--- src/rtl/updown_counter_param.sv ---
// Parameterised up/down counter with clamped load, preset-to-MAX, terminal-count flag and wrap pulse.
// Define UDC_SATURATE_EN to saturate at 0/MAX instead of wrapping modulo MAX+1.
module updown_counter_param #(
    parameter int unsigned      WIDTH = 8,
    parameter logic [WIDTH-1:0] MAX   = {WIDTH{1'b1}}
) (
    input  logic             clk,
    input  logic             reset,
    input  logic             en,
    input  logic             mode,
    input  logic             load,
    input  logic [WIDTH-1:0] load_val,
    input  logic             preset,
    output logic [WIDTH-1:0] count,
    output logic             tc,
    output logic             wrap
);

    localparam logic [WIDTH-1:0] ONE = {{(WIDTH-1){1'b0}}, 1'b1};

`ifdef UDC_SATURATE_EN
    localparam logic [WIDTH-1:0] UP_LIMIT_NEXT   = MAX;
    localparam logic [WIDTH-1:0] DOWN_LIMIT_NEXT = '0;
`else
    localparam logic [WIDTH-1:0] UP_LIMIT_NEXT   = '0;
    localparam logic [WIDTH-1:0] DOWN_LIMIT_NEXT = MAX;
`endif

    logic [WIDTH-1:0] count_reg, count_next;
    logic [WIDTH-1:0] load_clamped;
    logic             wrap_reg, wrap_next;
    logic             at_top, at_bottom;

    assign at_top       = (count_reg == MAX);
    assign at_bottom    = (count_reg == '0);
    assign tc           = en & ((mode & at_top) | (~mode & at_bottom));
    assign load_clamped = (load_val > MAX) ? MAX : load_val;

    // A boundary event is exactly an enabled count edge with tc high; load and preset suppress it.
    always_comb begin
        count_next = count_reg;
        wrap_next  = 1'b0;
        if (load) begin
            count_next = load_clamped;
        end else if (preset) begin
            count_next = MAX;
        end else if (en) begin
            wrap_next = tc;
            if (mode) begin
                count_next = at_top ? UP_LIMIT_NEXT : count_reg + ONE;
            end else begin
                count_next = at_bottom ? DOWN_LIMIT_NEXT : count_reg - ONE;
            end
        end
    end

    always_ff @(posedge clk) begin
        if (!reset) begin
            count_reg <= '0;
            wrap_reg  <= 1'b0;
        end else begin
            count_reg <= count_next;
            wrap_reg  <= wrap_next;
        end
    end

    assign count = count_reg;
    assign wrap  = wrap_reg;

endmodule

--- config.mk ---
export PLATFORM = ihp-sg13g2
export DESIGN_NAME = updown_counter_param
export DESIGN_NICKNAME = d
export VERILOG_FILES = /design/src/rtl/updown_counter_param.sv
export SDC_FILE = /design/constraint.sdc
export NUM_CORES = 1
export LEC_CHECK = 0
export ABC_AREA = 1
export BUFFER_PORTS_ARGS = -buffer_cell sg13g2_buf_4
export CORE_ASPECT_RATIO = 1.1
export CORE_UTILIZATION = 30
export DETAILED_ROUTE_END_ITERATION = 16
export REMOVE_ABC_BUFFERS = 1
export SLEW_MARGIN = 30
export SYNTH_ARGS = -nofsm -noshare
export SYNTH_HDL_FRONTEND = slang
export SYNTH_SLANG_ARGS = --single-unit
--- constraint.sdc ---
create_clock -name clk -period 1.3 [get_ports clk]
set_input_delay 0.13 -clock clk [delete_from_list [all_inputs] [get_ports clk]]
set_output_delay 0.13 -clock clk [all_outputs]
set_load 0.02 [all_outputs]
## Yosys cells after proc, flatten, opt, wreduce, memory -nomap -nowiden

Index checks and enable logic that the tools add are counted.

| storage, ports and cells | value |
|---|---|
| bits in registers | 9 |
| input port bits | 14 |
| output and inout bits | 10 |
| logic and storage cells | 21 |

| cells by class | value |
|---|---|
| add/sub/neg operators | 2 |
| equality and inequality tests | 1 |
| multiplexer cells | 6 |
| bitwise gates (word level) | 7 |
| reduce and logical (&&, ||, !) cells | 3 |

Operator list:

| operator | number |
|---|---|
| 2-to-1 mux 8 bit | 6 |
| adder 8 x 1 -> 8 bit, second input constant | 1 |
| equality test 8 bit, second input constant | 1 |
| logical NOT 8 bit | 1 |
| subtractor 8 x 1 -> 8 bit, second input constant | 1 |
| OR reduction 4 bit | 1 |
| bitwise AND 1 bit | 3 |
| inverter 1 bit | 3 |
| nonzero test 3 bit | 1 |
| bitwise OR 1 bit | 1 |

## Logic depth before layout (Yosys ltp)

Gate-level depths: netlist of run 1.

| depth | value |
|---|---|
| depth in word-level cells | 6 |
| mapped depth | 9 |

## Worst setup path before layout of run 1

No wires, ideal clock.

| timing path | value |
|---|---|
| path kind | reg2out |
| from | reg count_reg[2], in the netlist count[2] |
| to | out tc |
| arrival | 0.927 ns |
| data required time | 1.170 ns |
| path slack | 0.243 ns |
| stages on the path, launching flop included | 7 |
| cell sequence | dfrbpq_1 -> inv_1 -> nor3_2 -> nand3_1 -> o21ai_1 -> nand3b_1 -> inv_1 |

| between the ends | value |
|---|---|
| cells in the longest elaborated chain, start to end | 4 |
| elaborated cells on any way between the ends | 6 |
| those cells by class | eq/ne: 1; bitwise: 4; reduce/logical: 1 |

Ends and longest elaborated chain:

| item | RTL line | source |
|---|---|---|
| start, declared | 29 | `logic [WIDTH-1:0] count_reg, count_next;` |
| start signal, assigned | 62 | `count_reg <= count_next;` |
| equality test 8 bit or logical NOT 8 bit (tied branches) | 34, 35 |  |
| bitwise AND 1 bit | 36 | `assign tc = en & ((mode & at_top) \| (~mode & at_bottom));` |
| bitwise OR 1 bit (*) | 36 |  |
| bitwise AND 1 bit (*) | 36 |  |
| end, declared | 15 | `output logic tc,` |

Mark *: on every way between the ends. The rest lies on a longest branch, timed or not.

## Worst setup path in the final report of run 1

| timing path | value |
|---|---|
| from | reg count_reg[1], in the netlist count[1] |
| to | out tc |

Same word-level chain as after synthesis.

==> flow_summary.yaml, run 1 <==
status:
  status: "completed"
place:
  port_buffers: 23
  gp_congestion: 0.451
  place_area_um2: 1680
  place_hpwl_mm: 2.30
  dp_slack_ns: 0.191
drt:
  drt-initial-drc-count: 39
  num_vias: 805
  dr.max_layer_used: "Metal4"
  ant_nets: 0
  wl_metal3_mm: 1.15
  wl_metal2_mm: 1.65
  metal4_length_um: 63
  viasPerCell: 5.40
  drtPass1Iterations: 4
  wl_per_cell_um: 19.2
  wl_mm: 2.86
  drc: 0
yosys:
  synthesis.area_um2: 1280
  synth.most_common_cell: "nand2_1"
  synth_area_leaders: "dfrbpq_1, o21ai_1, nand2_1"
  synth_largest_area_cell: "dfrbpq_1"
  ys_warn_count: 1
  ys_ff_latch: 9
  netlist-cell-type-count: 16
  ys.flop_type: "dfrbpq_1"
  ys_seq_area_share_pct: 34.4
  yosysTopAreaCellShare_pct: 34.4
  syn-instance-count: 106
  synth_common_cells: "nand2_1, inv_1, o21ai_1"
  avgSynthCellArea_um2: 12.1
cts:
  clock_sinks: 9
  cts_max_level: 1
  cts.path.max_buffers: 2
  clk_latency_ns: 0.16
  cts_tree: "built"
  cts-root-buf: "buf_2"
  path_clk_slew_ns: 0.06
  cts_buffers: 3
  cts_hold_buf: 0
global_route:
  grt_first_pass_wirelength_mm: 4.63
  overflow: 0
  antenna_found_initial: 0
  grt_max_degree: 9
  track_usage_pct: 4.18
  first_global_vias: 808
floorplanning:
  design.core.area_um2: 3980
  n_tap_cell: 0
  dieArea_um2: 10100
  die_w_um: 97.3
  die_y_um: 104
  start_util_pct: 32.2
  num_io_pins: 24
  num_rows: 17
power_and_ir_drop:
  p_clk_share_pct: 17.2
  vdd_drop_max_mv: 7.41
  power.switching_w: 0.000168
  p_leak_nw: 146
  switching_share_pct: 24.6
  power_frac_seq_pct: 60.3
  power_per_cell_area_nw_per_um2: 390
  internal-power_w: 0.000515
  comb_power_share_pct: 22.5
timing:
  fanout_violations: 0
  fin_crit_sh_pct: 92.5
  setup_ws_ns: 0.0972
  worst_slew_pin_slew_ns: 0.165
  finalSetupViolCount: 0
  drv_slew: 0
  slew_headroom_pct: 93.4
  skew_ns: 0.00206
  final.min_clock_period_ns: 1.20
  hold_viol_final: 0
  hold_slack_ns: 0.151
  fmax_mhz: 831
  grt_setup_unrepaired: "true"
setup_path:
  worstSetupPathType: "reg2out"
  start_kind: "flip-flop"
  end_kind: "output pin"
  cp_max_fo: 4
  cp.required_ns: 1.17
  crit_arrival_ns: 1.07
run:
  drv_cap: 0
cells_and_area:
  final_layout_size_suffix_gt1_share_pct: 25.5
  nNetsFinal: 164
  area_growth_pct: 36.8
  largest_reg_flops: 8
  fin_area_um2: 1750
  n_antenna_cell: 0
  final_util_pct: 44.1
hold_path:
  min_path_type: "in2reg"
cell type report:
cell class | instances | area (um2)
Inverter | 17 | 96.2
Timing Repair Buffer | 33 | 406
Tie cell | 9 | 65.3
Fill cell | 266 | 2220
Clock inverter | 1 | 5.44
Sequential cell | 9 | 445
Multi-Input combinational cell | 77 | 709
Clock buffer | 3 | 27.2
path summary, 6_finish.rpt:
check,from,endpoint,slack [ns],depth (start not counted)
worst max-delay path,count[1],tc,0.1,8
worst min-delay path,reset,count[0],0.15,3
worst max register to register,count[3],count[6],0.21,9
worst min register to register,count[7],count[7],0.35,2
critical path: stages, from the launching register on:
cell	delay [ns]
dfrbpq_2	0.21
nor2_2	0.09
inv_2	0.05
nor2_2	0.07
nand4_1	0.14
o21ai_1	0.07
nand3b_1	0.12
inv_1	0.05
buf_4	0.10
cells in the final DEF, fill, tap and decap left out, types with 4 or more instances in the layout:
cell type | Yosys | final
buf_1 | 0 | 10
dfrbpq_1 | 9 | 7
buf_4 | 2 | 23
nor2_2 | 5 | 5
nand2_1 | 17 | 17
a21oi_1 | 13 | 13
nand3_1 | 13 | 13
tiehi | 1 | 9
o21ai_1 | 15 | 15
inv_1 | 15 | 16
nand4_1 | 4 | 4
kinds of logic (layout without fill, tap and decap cells):
family / count (synthesis) / in the layout / synth area share [%]
compound gates: 29 / 29 / 20.8
buf+inv: 19 / 54 / 9.76
flops: 9 / 9 / 34.4
other cells: 1 / 9 / 0.566
simple gates: 48 / 48 / 34.5
routing by layer:
| metal | up-vias | global-route usage, % |
|---|---|---|
| Metal5 | - | 0 |
| Metal4 | 0 | 0 |
| Metal3 | 10 | 6.27 |
| Metal2 | 357 | 11.0 |
| Metal1 | 438 | - |
power by group through the flow:
stage / clock network (W) / logic [W] / registers [W]
floorplan: 0 / 0.0000647 / 0.000428
global placement: 0 / 0.000148 / 0.000416
detailed placement: 0 / 0.000149 / 0.000417
CTS: 0.000122 / 0.000151 / 0.000411
global route: 0.000137 / 0.000170 / 0.000414
finish: 0.000117 / 0.000154 / 0.000412
through the flow:
step,setup TNS [ns],std cells,total power (W)
after floorplan,0,112,0.000493
after global placement,0,140,0.000564
after detailed placement,0,140,0.000567
after CTS,0,146,0.000684
after global routing,-0.0153,149,0.000721
final,0,149,0.000684
timing repair:
action,CTS,global route
hold endpoints to repair,0,0
setup buffers,2,3
setup endpoints to repair,1,1
pin swaps,1,3
resized for setup,0,2
No activity file was read; power rests on OpenSTA's default activity.
==> run 2: changes to the inputs <==
Settings changed: BUFFER_PORTS_ARGS -buffer_cell sg13g2_buf_4 to unset, DONT_BUFFER_PORTS set to 1.
==> run 2 against run 1 <==
Effect of this change: clock power decreased by 7%; sequential share of layout area is 5.3 points higher; wire length decreased by 4.3%; register-to-register slack lost 0.08 ns; global-route usage is 0.35 points lower; final cell count down 13%; clock skew about the same; via count shrank 4.0%; maximum frequency grew 1.2%; critical path depth fell by 2; count of clock-buffer cells in the layout did not move; critical path type unchanged.
==> flow_summary.yaml, run 2 (synthesized netlist as in run 1, its figures left out) <==
cts:
  cts.path.max_buffers: 2
  cts_tree: "built"
  path_clk_slew_ns: 0.06
  clk_latency_ns: 0.16
  clock_sinks: 9
  cts-root-buf: "buf_2"
  cts_max_level: 1
  cts_hold_buf: 0
  cts_buffers: 3
setup_path:
  crit_arrival_ns: 1.06
  critical_path_buf_inv_count: 1
  start_kind: "flip-flop"
  worstSetupPathType: "reg2out"
  path_cells: "nand2_2 -> nor3_2 -> nand3_1 -> o21ai_1 -> nand3b_1 -> inv_2"
  rr_endpoint: "count[7]"
  timing.rr.start: "count[1]"
  cp.required_ns: 1.17
  critPathTopFamily: "simple AND/OR/NAND/NOR gates"
  cp_max_fo: 5
  rr_worst_depth: 9
  end_kind: "output pin"
  cpPeakStageDelay_ns: 0.22
  critPathSlowestCell: "dfrbpq_1"
  reg2reg_slack_ns: 0.13
timing:
  hold_viol_final: 0
  setup_ws_ns: 0.112
  skew_ns: 0.00210
  slew_headroom_pct: 91.9
  worst_slew_pin_slew_ns: 0.203
  final.min_clock_period_ns: 1.19
  fmax_mhz: 842
  finalSetupViolCount: 0
  fin_crit_sh_pct: 91.4
  drv_slew: 0
  fanout_violations: 0
global_route:
  grt_first_pass_wirelength_mm: 4.18
  overflow: 0
  antenna_found_initial: 0
  track_usage_pct: 3.83
  first_global_vias: 670
  grt_max_degree: 11
drt:
  drtPass1Iterations: 4
  drt-initial-drc-count: 39
  viasPerCell: 5.99
  ant_nets: 0
  drc: 0
  num_vias: 773
  wl_mm: 2.74
  wl_per_cell_um: 21.2
floorplanning:
  design.core.area_um2: 3980
  num_rows: 17
  n_tap_cell: 0
  num_io_pins: 24
  die_w_um: 97.3
  dieArea_um2: 10100
  die_y_um: 104
  start_util_pct: 32.2
hold_path:
  min_path_type: "in2reg"
  min_path_cells: 2
  hp-start: "reset"
  hold_end: "count[5]"
cells_and_area:
  fillers: 273
  mostFrequentLayoutCells: "nand2_1, inv_1, o21ai_1"
  final_layout_size_suffix_gt1_share_pct: 10.9
  seq_area_um2: 441
  fin_area_um2: 1440
  nNetsFinal: 144
  n_antenna_cell: 0
  largest_reg_flops: 8
  layout_commonest_cell: "nand2_1"
  multiInputGateArea_um2: 709
  final_util_pct: 36.2
  area_growth_pct: 12.3
run:
  drv_cap: 0
place:
  port_buffers: 0
  gp_congestion: 0.451
  dp_slack_ns: 0.209
  place_hpwl_mm: 2.29
  place_area_um2: 1360
power_and_ir_drop:
  power_per_cell_area_nw_per_um2: 433
  p_leak_nw: 160
  vdd_drop_max_mv: 1.69
status:
  status: "completed"
==> run 2: changes by cell type in the layout (fill, tap and decap cells not counted), sizes merged <==
cell / change
buf: -20
==> run 2: final cells by class <==
| cell class | count | area share, % |
|---|---|---|
| Clock buffer | 3 | 1.89 |
| Clock inverter | 1 | 0.378 |
| Inverter | 17 | 6.80 |
| Multi-Input combinational cell | 77 | 49.2 |
| Sequential cell | 9 | 30.6 |
| Tie cell | 9 | 4.53 |
| Timing Repair Buffer | 13 | 6.55 |
==> run 2: power breakdown <==
part	internal (W)	switching, W	total (W)
combinational	0.0000341	0.0000641	0.0000982
sequential	0.000395	0.0000225	0.000417
clock	0.0000482	0.0000604	0.000109
==> run 2: timing repair <==
action | CTS | global route
setup buffers | 0 | 6
resized for setup | 0 | 1
setup endpoints to repair | 0 | 1
==> run 2: worst max path at each step <==
stage | endpoint | cells after the start | startpoint | slack (ns)
2_1_floorplan | tc | 6 | count[2] | 0.24
3_3_place_gp | tc | 7 | count[0] | 0.27
3_5_place_dp | tc | 7 | count[0] | 0.21
4_1_cts | tc | 7 | count[0] | 0.02
5_1_grt | tc | 6 | count[1] | -0.002
6_report | tc | 6 | count[1] | 0.11
==> run 2: metrics by stage <==
step | TNS, ns | hold slack, ns | cells | total power (W)
final | 0 | 0.0580 | 129 | 0.000624
after global routing | -0.00242 | 0.0395 | 129 | 0.000661
after CTS | 0 | 0.0518 | 123 | 0.000630
after detailed placement | 0 | 0.225 | 119 | 0.000520
after global placement | 0 | 0.221 | 119 | 0.000516
after floorplan | 0 | 0.217 | 112 | 0.000493
==> run 2: metal layers <==
layer	global-route usage [%]	wire, um
Metal4	0	106
Metal3	4.73	1010
Metal5	0	0
Metal2	11.5	1620
==> run 3: changes to the inputs <==
Settings changed: ABC_AREA 1 to unset, CORE_ASPECT_RATIO 1.1 to unset.
==> run 3 against run 2 <==
Effect of this change: largest cell class unchanged; first-iteration DRC count increased by 56%; sequential cell count is the same; via count fell by 13%; sequential power about the same; critical path type unchanged; synthesized cell count down 19%.
==> flow_summary.yaml, run 3 <==
cts:
  post_cts_resized: 0
  cts_hold_buf: 0
  clock_sinks: 9
  cts_tree: "built"
  clk_latency_ns: 0.16
  cts_setup_buffers: 0
  path_clk_slew_ns: 0.06
  cts_buffers: 3
  cts-root-buf: "buf_2"
  cts_max_level: 1
  cts.path.max_buffers: 2
global_route:
  antenna_found_initial: 0
  grt.metal3_usage_pct: 6.13
  first_global_vias: 614
  metal4_usage_pct: 0
  use_metal2_pct: 9.50
  grt_first_pass_wirelength_mm: 4.00
  grt_max_degree: 14
  track_usage_pct: 3.81
  overflow: 0
  grt.busiest_layer: "Metal2"
place:
  port_buffers: 0
  place_hpwl_mm: 2.13
  gp_congestion: 0.471
yosys:
  syn-instance-count: 86
  synth_area_leaders: "dfrbpq_1, a21oi_1, o21ai_1"
  ys_seq_area_share_pct: 35.7
  yosysTopAreaCellShare_pct: 35.7
  netlist-cell-type-count: 29
  synth_largest_area_cell: "dfrbpq_1"
  synthesis.area_um2: 1240
  avgSynthCellArea_um2: 14.4
  synth_common_cells: "a21oi_1, dfrbpq_1, o21ai_1"
  ys_warn_count: 1
  synth.most_common_cell: "a21oi_1"
  ys_ff_latch: 9
  ys.flop_type: "dfrbpq_1"
power_and_ir_drop:
  p_leak_nw: 158
  comb_power_share_pct: 14.5
  power_per_cell_area_nw_per_um2: 460
  vdd_drop_max_mv: 1.73
  power.switching_w: 0.000139
  p_clk_share_pct: 18.0
  power_frac_seq_pct: 67.5
  internal-power_w: 0.000483
  switching_share_pct: 22.3
floorplanning:
  design.core.area_um2: 3860
  die_w_um: 99.2
  die_y_um: 99.2
  num_io_pins: 24
  num_rows: 16
  start_util_pct: 32.0
  n_tap_cell: 0
  dieArea_um2: 9840
setup_path:
  cp.required_ns: 1.17
  worstSetupPathType: "reg2out"
  start_kind: "flip-flop"
  cp_max_fo: 6
  crit_arrival_ns: 1.06
  end_kind: "output pin"
drt:
  drtPass1Iterations: 4
  ant_nets: 0
  drt-initial-drc-count: 61
  viasPerCell: 6.58
  wl_mm: 2.80
  drc: 0
  wl_per_cell_um: 27.4
  num_vias: 671
timing:
  grt_setup_unrepaired: "false"
  drv_slew: 0
  hold_slack_ns: 0.0522
  fin_tns_setup_ns: 0
  slew_headroom_pct: 90.7
  fmax_mhz: 842
  fanout_violations: 0
  hold_viol_final: 0
  fin_crit_sh_pct: 91.4
  worst_slew_pin_slew_ns: 0.234
  finalSetupViolCount: 0
  final.min_clock_period_ns: 1.19
  skew_ns: 0.000244
cells_and_area:
  nNetsFinal: 117
  largest_reg_flops: 8
  n_antenna_cell: 0
  final_layout_size_suffix_gt1_share_pct: 6.86
  seq_area_um2: 441
  layout_commonest_cell: "a21oi_1"
  mostFrequentLayoutCells: "a21oi_1, dfrbpq_1, tiehi"
  multiInputGateArea_um2: 735
  area_growth_pct: 9.54
  fillers: 266
hold_path:
  min_path_type: "in2reg"
run:
  drv_cap: 0
status:
  status: "completed"
-- run 3: changes by cell type in the layout (fill, tap and decap cells not counted), moves of 5 or more --
| cell | previous run | this run |
|---|---|---|
| a22oi_1 | 0 | 5 |
| nand2b_1 | 0 | 6 |
| inv_1 | 15 | 5 |
| nor2_2 | 5 | 0 |
| nand2_1 | 17 | 5 |
| o21ai_1 | 15 | 7 |
| buf_1 | 13 | 8 |
| nand3_1 | 13 | 3 |
-- run 3: through the flow --
step	setup slack (ns)	power [W]	cell area [um2]	instances	util [%]
after floorplan	0.129	0.000489	1260	90	-
after global placement	0.275	0.000508	1300	95	33.6
after detailed placement	0.243	0.000512	1300	95	33.6
after CTS	0.0564	0.000621	1330	99	34.5
after global routing	0.0161	0.000647	1350	102	35.1
final	0.112	0.000622	1350	102	35.1
-- run 3: kinds of logic after synthesis --
logic type                share of synthesized area [%]
muxes                                              6.02
xor gates and xnor gates                           3.52
and+or+nand+nor                                    33.0
other                                             0.587
AOI/OAI and AO/OA                                  16.9
buffers and inverters                              4.26
DFF                                                35.7
-- run 3: power groups by stage --
stage	clock, W	combinational, W	sequential, W
after floorplan	0	0.0000625	0.000426
final	0.000112	0.0000900	0.000420
after global placement	0	0.0000835	0.000425
after global routing	0.000126	0.0000997	0.000422
after detailed placement	0	0.0000859	0.000426
after CTS	0.000115	0.0000864	0.000420
-- run 3: worst paths after layout --
path	startpoint	end	slack (ns)	cells after the start
max	count[2]	tc	0.11	4
min	reset	wrap	0.05	1
max reg2reg	count[2]	count[6]	0.25	5
min reg2reg	count[2]	count[2]	0.37	2
-- run 3: layout make-up --
cell class	count	share of cell area (%)
clock inverters	1	0.402
repair buffers	8	4.29
multi-input cells	68	54.3
clock buffers	3	2.01
tie cells	9	4.83
inverters	4	1.61
flip-flops and latches	9	32.6
-- run 3: worst max-delay path, cell delays in order (launching register included) --
cell and delay (ns):
dfrbpq_1 0.23, nor4_2 0.23, nand4_1 0.14, o21ai_1 0.15, buf_1 0.15
-- run 3: per-layer routing --
| metal | wire length (um) | part of all wire [%] | vias to the layer above |
|---|---|---|---|
| Metal5 | 0 | 0 | - |
| Metal4 | 110 | 3.9 | 0 |
| Metal1 | - | - | 343 |
| Metal2 | 1450 | 52 | 300 |
| Metal3 | 1240 | 44 | 28 |
